File: src/rtl/dsky_relay_decoder.sv
// -----------------------------------------------------------------------------
// dsky_relay_decoder
//
// Consumes the AGC relay-word outputs (RYWD16/14/13/12 row select and
// RLYB11..RLYB01 data), rejects short-lived glitches by requiring the same
// nonzero word for STABLE_CYCLES consecutive samples, and commits each stable
// word into a 12-row DSKY image. A registered read port returns a row's raw
// contents together with its two decoded relay digits.
//
// Ports:
//   SIM_CLK              system clock (51.2 MHz)
//   SIM_RST              synchronous, active-high reset
//   RYWD16..RYWD12       row address bits 3..0
//   RLYB11..RLYB01       relay data bits 10..0
//   rd_addr[3:0]         read row select (1..12 valid)
//   rd_word[10:0]        stored row data, one cycle after rd_addr
//   rd_dig_hi[3:0]       decoded digit from data[9:5] (15 blank, 14 invalid)
//   rd_dig_lo[3:0]       decoded digit from data[4:0] (15 blank, 14 invalid)
//   upd                  one-cycle pulse on each committed row write
//   upd_addr[3:0]        row written; holds its last value when upd is low
//   commit_cnt[15:0]     number of row writes, wraps
//   bad_cnt[7:0]         number of stable words addressing rows 13..15,
//                        saturates at 255
//
// STABLE_CYCLES: consecutive identical samples needed to commit (2..255).
// -----------------------------------------------------------------------------
module dsky_relay_decoder #(
    parameter int unsigned STABLE_CYCLES = 8
) (
    input  logic        SIM_CLK,
    input  logic        SIM_RST,
    input  logic        RYWD16,
    input  logic        RYWD14,
    input  logic        RYWD13,
    input  logic        RYWD12,
    input  logic        RLYB11,
    input  logic        RLYB10,
    input  logic        RLYB09,
    input  logic        RLYB08,
    input  logic        RLYB07,
    input  logic        RLYB06,
    input  logic        RLYB05,
    input  logic        RLYB04,
    input  logic        RLYB03,
    input  logic        RLYB02,
    input  logic        RLYB01,
    input  logic [3:0]  rd_addr,
    output logic [10:0] rd_word,
    output logic [3:0]  rd_dig_hi,
    output logic [3:0]  rd_dig_lo,
    output logic        upd,
    output logic [3:0]  upd_addr,
    output logic [15:0] commit_cnt,
    output logic [7:0]  bad_cnt
);

    // The sample that completes a run of STABLE_CYCLES is the one taken
    // while cnt already holds STABLE_CYCLES-1.
    localparam logic [7:0] LAST_CNT = 8'(STABLE_CYCLES - 1);

    typedef enum logic [1:0] {
        IDLE,
        SETTLE,
        HOLD
    } state_t;

    // Current relay word {row[3:0], data[10:0]}; it is captured by the
    // candidate/counter registers on every edge, so each edge sees one sample.
    logic [14:0] s_word;

    state_t      state, state_n;
    logic [14:0] cand, cand_n;
    logic [7:0]  cnt, cnt_n;
    logic        commit;

    logic [3:0]  cand_row;
    logic        write_row;
    logic        bad_row;

    logic [10:0] rows [1:12];
    logic [10:0] rd_raw;

    assign s_word = {RYWD16, RYWD14, RYWD13, RYWD12,
                     RLYB11, RLYB10, RLYB09, RLYB08, RLYB07, RLYB06,
                     RLYB05, RLYB04, RLYB03, RLYB02, RLYB01};

    // Relay 5-bit segment code to digit; all-zero is a blank position.
    function automatic logic [3:0] decode_digit(input logic [4:0] code);
        case (code)
            5'b00000: decode_digit = 4'd15;
            5'b10101: decode_digit = 4'd0;
            5'b00011: decode_digit = 4'd1;
            5'b11001: decode_digit = 4'd2;
            5'b11011: decode_digit = 4'd3;
            5'b01111: decode_digit = 4'd4;
            5'b11110: decode_digit = 4'd5;
            5'b11100: decode_digit = 4'd6;
            5'b10011: decode_digit = 4'd7;
            5'b11101: decode_digit = 4'd8;
            5'b11111: decode_digit = 4'd9;
            default:  decode_digit = 4'd14;
        endcase
    endfunction

    // -------------------------------------------------------------------------
    // Glitch-filter FSM: next state and commit strobe
    // -------------------------------------------------------------------------
    always_comb begin
        // NOTE: every signal written here gets a default first, so no path
        // leaves one unassigned and no latch is inferred.
        state_n = state;
        cand_n  = cand;
        cnt_n   = cnt;
        commit  = 1'b0;

        case (state)
            IDLE: begin
                if (s_word != '0) begin
                    state_n = SETTLE;
                    cand_n  = s_word;
                    cnt_n   = 8'd1;
                end
            end

            SETTLE: begin
                if (s_word == '0) begin
                    state_n = IDLE;
                end else if (s_word == cand) begin
                    cnt_n = cnt + 8'd1;
                    if (cnt == LAST_CNT) begin
                        commit  = 1'b1;
                        state_n = HOLD;
                    end
                end else begin
                    cand_n = s_word;
                    cnt_n  = 8'd1;
                end
            end

            HOLD: begin
                // A word held indefinitely is committed only once.
                if (s_word == '0) begin
                    state_n = IDLE;
                end else if (s_word != cand) begin
                    state_n = SETTLE;
                    cand_n  = s_word;
                    cnt_n   = 8'd1;
                end
            end

            default: begin
                state_n = IDLE;
            end
        endcase
    end

    always_ff @(posedge SIM_CLK) begin
        // NOTE: sequential state uses non-blocking assignments so every
        // register samples pre-edge values and updates together.
        if (SIM_RST) begin
            state <= IDLE;
            cand  <= '0;
            cnt   <= '0;
        end else begin
            state <= state_n;
            cand  <= cand_n;
            cnt   <= cnt_n;
        end
    end

    // -------------------------------------------------------------------------
    // Commit classification: rows 1..12 are written, 0 is silently accepted,
    // 13..15 are counted as bad.
    // -------------------------------------------------------------------------
    assign cand_row  = cand[14:11];
    assign write_row = commit && (cand_row >= 4'd1) && (cand_row <= 4'd12);
    assign bad_row   = commit && (cand_row >= 4'd13);

    // Unmapped read addresses yield zero data, which decodes to blank digits.
    always_comb begin
        rd_raw = '0;
        if ((rd_addr >= 4'd1) && (rd_addr <= 4'd12)) begin
            rd_raw = rows[rd_addr];
        end
    end

    // -------------------------------------------------------------------------
    // Row image, read port and status counters
    // -------------------------------------------------------------------------
    always_ff @(posedge SIM_CLK) begin
        if (SIM_RST) begin
            // NOTE: the row image is reset explicitly because never-written
            // rows must read back as zero; a reset-less RAM cannot promise it.
            for (int i = 1; i <= 12; i++) begin
                rows[i] <= '0;
            end
            rd_word    <= '0;
            rd_dig_hi  <= 4'd15;
            rd_dig_lo  <= 4'd15;
            upd        <= 1'b0;
            upd_addr   <= '0;
            commit_cnt <= '0;
            bad_cnt    <= '0;
        end else begin
            // Read uses the pre-edge row contents, so a same-edge commit to
            // the selected row shows up one cycle later (read-before-write).
            rd_word   <= rd_raw;
            rd_dig_hi <= decode_digit(rd_raw[9:5]);
            rd_dig_lo <= decode_digit(rd_raw[4:0]);

            upd <= write_row;
            if (write_row) begin
                rows[cand_row] <= cand[10:0];
                upd_addr       <= cand_row;
                commit_cnt     <= commit_cnt + 16'd1;
            end

            if (bad_row && (bad_cnt != 8'hFF)) begin
                bad_cnt <= bad_cnt + 8'd1;
            end
        end
    end

endmodule

File: config.mk
export PLATFORM = ihp-sg13g2
export DESIGN_NAME = dsky_relay_decoder
export DESIGN_NICKNAME = d
export VERILOG_FILES = /design/src/rtl/dsky_relay_decoder.sv
export SDC_FILE = /design/constraint.sdc
export NUM_CORES = 1
export LEC_CHECK = 0
export CORE_MARGIN = 17
export CORE_UTILIZATION = 56
export CTS_CLUSTER_SIZE = 6
export DETAILED_ROUTE_END_ITERATION = 8
export DONT_BUFFER_PORTS = 1
export GPL_ROUTABILITY_DRIVEN = 0
export HOLD_SLACK_MARGIN = 0.15
export PLACE_DENSITY = 0.78
export SETUP_SLACK_MARGIN = 0.3
export SLEW_MARGIN = 20
export SYNTH_ARGS = -nofsm -noshare
export SYNTH_HDL_FRONTEND = slang
export SYNTH_SLANG_ARGS = --single-unit
File: constraint.sdc
create_clock -name SIM_CLK -period 1.4 [get_ports SIM_CLK]
set_input_delay 0.28 -clock SIM_CLK [delete_from_list [all_inputs] [get_ports SIM_CLK]]
set_output_delay 0.28 -clock SIM_CLK [all_outputs]
set_load 0.05 [all_outputs]
==> results.md <==
- Required @ worst endpoint: 1.57 ns
- Worst setup path startpoint: cand[2]$_SDFFE_PP0P_
- Largest net degree at the start of global routing: 169
- WL final: ~45 mm
- Post-synth top flop: dfrbpq_1
- # diodes: 0
- Pwr dens: 563 mW/mm2
- Pre-CTS WS: -0.383 ns
- Register area share after synthesis: 0.499
- Number of clock sinks: 205
- Fraction of layout cells with a size suffix above 1: 0.285
- Status: finished, violations left
- Starting density of the core: 0.574
- Critical path type: flop to flop
- Critical Path End: rows[5][6]$_SDFFCE_PN0P_
- H-tree depth: 3
- Peak supply drop: 8280 uV
- Synthesized area per cell: 16.4 um2
- Initial antenna violation count: 0
- Relative slew slack: 0.864
- First-pass GRT wire length: 68.5 mm
- Synthesized area: between 0.02 and 0.025 mm2
- Lkg Pwr: 735 nW
- Final Hold Viols: 0
- Hold Crit Class: primary input to flop
- Die footprint: 0.0500 mm2
- Buf/Inv on CP: 4
- Violated checks: negative setup slack
- Nets: 1671
- Pins over their fanout limit: 0
- MaxCap Viol Count: 0
- Post-DP HPWL: 29.8 mm
- Post-route cell area: 0.0268 mm2
- GR Util All Layers: 0.115
- Crit-path leading delay family: simple AND/OR/NAND/NOR gates
- Synth Register Bits: 205
- Average wire per standard cell: 27.4 um
- Metal3 Track Usage GR: 0.163
- Arr. time, crit path: 1.90 ns
- Final hold slack: 0.0903 ns
- Worst skew pair latency: roughly 0.3 ns
- Worst Tran Pin Value: 0.342 ns
- DRT antenna net count: 0
- Period utilization: 1.23
- Clock root cell: buf_8
- Worst R2R End: rows[5][6]$_SDFFCE_PN0P_
- WL Metal4: between 2 and 3 mm
- Worst-case reg-to-reg path depth: 11
- FF-to-FF Start: cand[2]$_SDFFE_PP0P_
- RSZ-0062 raised after global routing: true
- Routed Metal2 length: 24.8 mm
- Final clock skew: 0.00855 ns
- GRT overflow: 0
- Hold Buf Count CTS: 16
- Placeable Area: 0.0350 mm2
- Slowest-stage cell, CP: nand4_1
- Fmax: 578 MHz
- Kind of start point of the critical path: flop
- WL Metal3: roughly 18 mm
- Max clock buf depth: 3
- Vias in the first global route: a little under 10000
- Clock-pin slew on the worst setup and hold paths: approximately 0.020 ns
- Routed vias: 10100
- Warnings from Yosys: 3
- Slowest stage delay, CP: 0.22 ns
- Final Max Tran Viols: 0
- Placed inst area: roughly 0.023 mm2
- GR Util Metal2: 0.314
- Final setup vio count: 184
- Distinct cell type count after synthesis: 39
- 1st-iter DRT viols: 807
- CP Depth: 11
- CP cell instances: xnor2_1 > nand4_1 > nor2_2 > and3_2 > buf_2 > buf_8 > buf_1 > nand3_1 > buf_4 > nand2_1 > a21oi_1
- Setup crit end kind: flop
- Setup ws final: -0.329 ns
- Crit Path Max Fanout: 6
- N_taps: 0
- Post-route DRC violation count: 0
- Most Crowded Layer GR: Metal2
- Worst reg2reg setup slack: -0.33 ns
- Die W: 224 um
- Vias per std cell: 6.09
- Synth Instances: approximately 1200
- Buffers on Ports: 0
- CTS Buf Count: 44
- Fin crit period: ~1.7 ns
- CTS tree: done
- Placement Rows: a little under 50
- Die height: approximately 220 um
- GR Util Metal4: 0.00209
- Layout Area Growth over Synthesis: 33.3%
- # IOs: 69
- Drt first pass iters: 5
-- registers in the layout, summed over array words and instances, names as in the netlist --
signal / flops
upd: 1
rd_dig_lo: 4
cnt: 8
commit_cnt: 16
rows: 132
rd_word: 11
state: 2
bad_cnt: 8
upd_addr: 4
cand: 15
rd_dig_hi: 4
-- per-layer routing --
metal / up-vias / part of all wire
Metal1: 4984 / -
Metal2: 4706 / 0.55
Metal3: 406 / 0.39
Metal4: 2 / 0.061
Metal5: - / 0.00015
-- per-stage QoR --
stage / total power (W) / setup TNS, ns / std cells / utilization
6_report: 0.0151 / -44.39 / 1659 / 0.766
5_1_grt: 0.0154 / -63.08 / 1659 / 0.766
4_1_cts: 0.0151 / -29.34 / 1647 / 0.743
3_5_place_dp: 0.00840 / -54.73 / 1547 / 0.656
3_3_place_gp: 0.00839 / -54.89 / 1547 / 0.656
2_1_floorplan: 0.00843 / -16.32 / 1434 / -
-- worst min-delay path by stage --
stage,from,endpoint,slack [ns],cells after the start
global placement,rows[2][6]$_SDFFCE_PN0P_,rows[2][6]$_SDFFCE_PN0P_,0.28,2
finish,SIM_RST,rows[12][7]$_SDFFCE_PN0P_,0.09,1
detailed placement,rows[1][2]$_SDFFCE_PN0P_,rows[1][2]$_SDFFCE_PN0P_,0.29,2
CTS,SIM_RST,rows[9][5]$_SDFFCE_PN0P_,0.12,1
floorplan,rows[1][0]$_SDFFCE_PN0P_,rows[1][0]$_SDFFCE_PN0P_,0.27,2
global route,SIM_RST,rows[11][7]$_SDFFCE_PN0P_,0.12,1
-- cell families (layout without fill, tap and decap cells) --
logic type                after synthesis  after routing  synth area share
AOI/OAI and AO/OA                     267            267             0.128
buffers and inverters                 149            374            0.0794
xor gates and xnor gates               30             30            0.0216
other                                   1            205          0.000361
DFF                                   205            205             0.499
and+or+nand+nor                       545            545             0.236
muxes                                  33             33            0.0357
-- final cells by class --
class | count | area, um2
Sequential cell | 205 | 10100
Inverter | 26 | 145
Fill cell | 1348 | 8210
Clock buffer | 53 | 2060
Multi-Input combinational cell | 875 | 9450
Tie cell | 205 | 1490
Clock inverter | 2 | 16.3
Timing Repair Buffer | 293 | 3600
-- Yosys cell counts, types with 5 or more instances --
cell type  instances  share of area
a221oi_1          19          0.014
o21ai_1           39          0.018
nand4_1           22          0.012
xor2_1             7         0.0050
buf_8             13          0.015
a22oi_1           10         0.0054
mux2_1            27          0.024
a21oi_2            5         0.0036
and2_1            12         0.0054
a21oi_1          192          0.087
or3_1             16          0.010
or2_1              8         0.0036
dfrbpq_1         205           0.50
nor3_1            19         0.0086
nand2_1          296           0.11
mux4_1             6          0.011
buf_2             21         0.0095
xnor2_1           23          0.017
nor4_2             7         0.0076
nor2_1            42          0.015
nand2b_1          25          0.011
buf_1             50          0.018
nor2b_1           13         0.0059
and4_1             7         0.0050
nor4_1             7         0.0038
nand2_2           10         0.0054
buf_4             38          0.027
and3_1            11         0.0069
inv_1             26         0.0070
nand3_1           23          0.010
nand3b_1          19          0.012
-- layout by cell type (no fill, tap or decap), types with 34 or more instances in the layout --
master    instances
tiehi           205
nand2_2         192
o21ai_1          39
buf_16           46
a21oi_1         163
dfrbpq_1        191
buf_8            60
buf_1           150
a21oi_2          34
buf_2            50
nand2_1         114
-- power by group --
group          total [W]  internal (W)  switching [W]
Sequential       0.00798       0.00795      0.0000293
Clock            0.00667       0.00464        0.00203
Combinational   0.000452      0.000173       0.000279
-- repair_timing --
item | 4_1_cts | 5_1_grt
setup endpoints to repair | 196 | 202
pin swaps | 93 | 72
setup buffers | 29 | 10
endpoints found under the hold margin | 33 | 58
gates resized for setup | 85 | 128
Power figures use the tool's default switching activity.
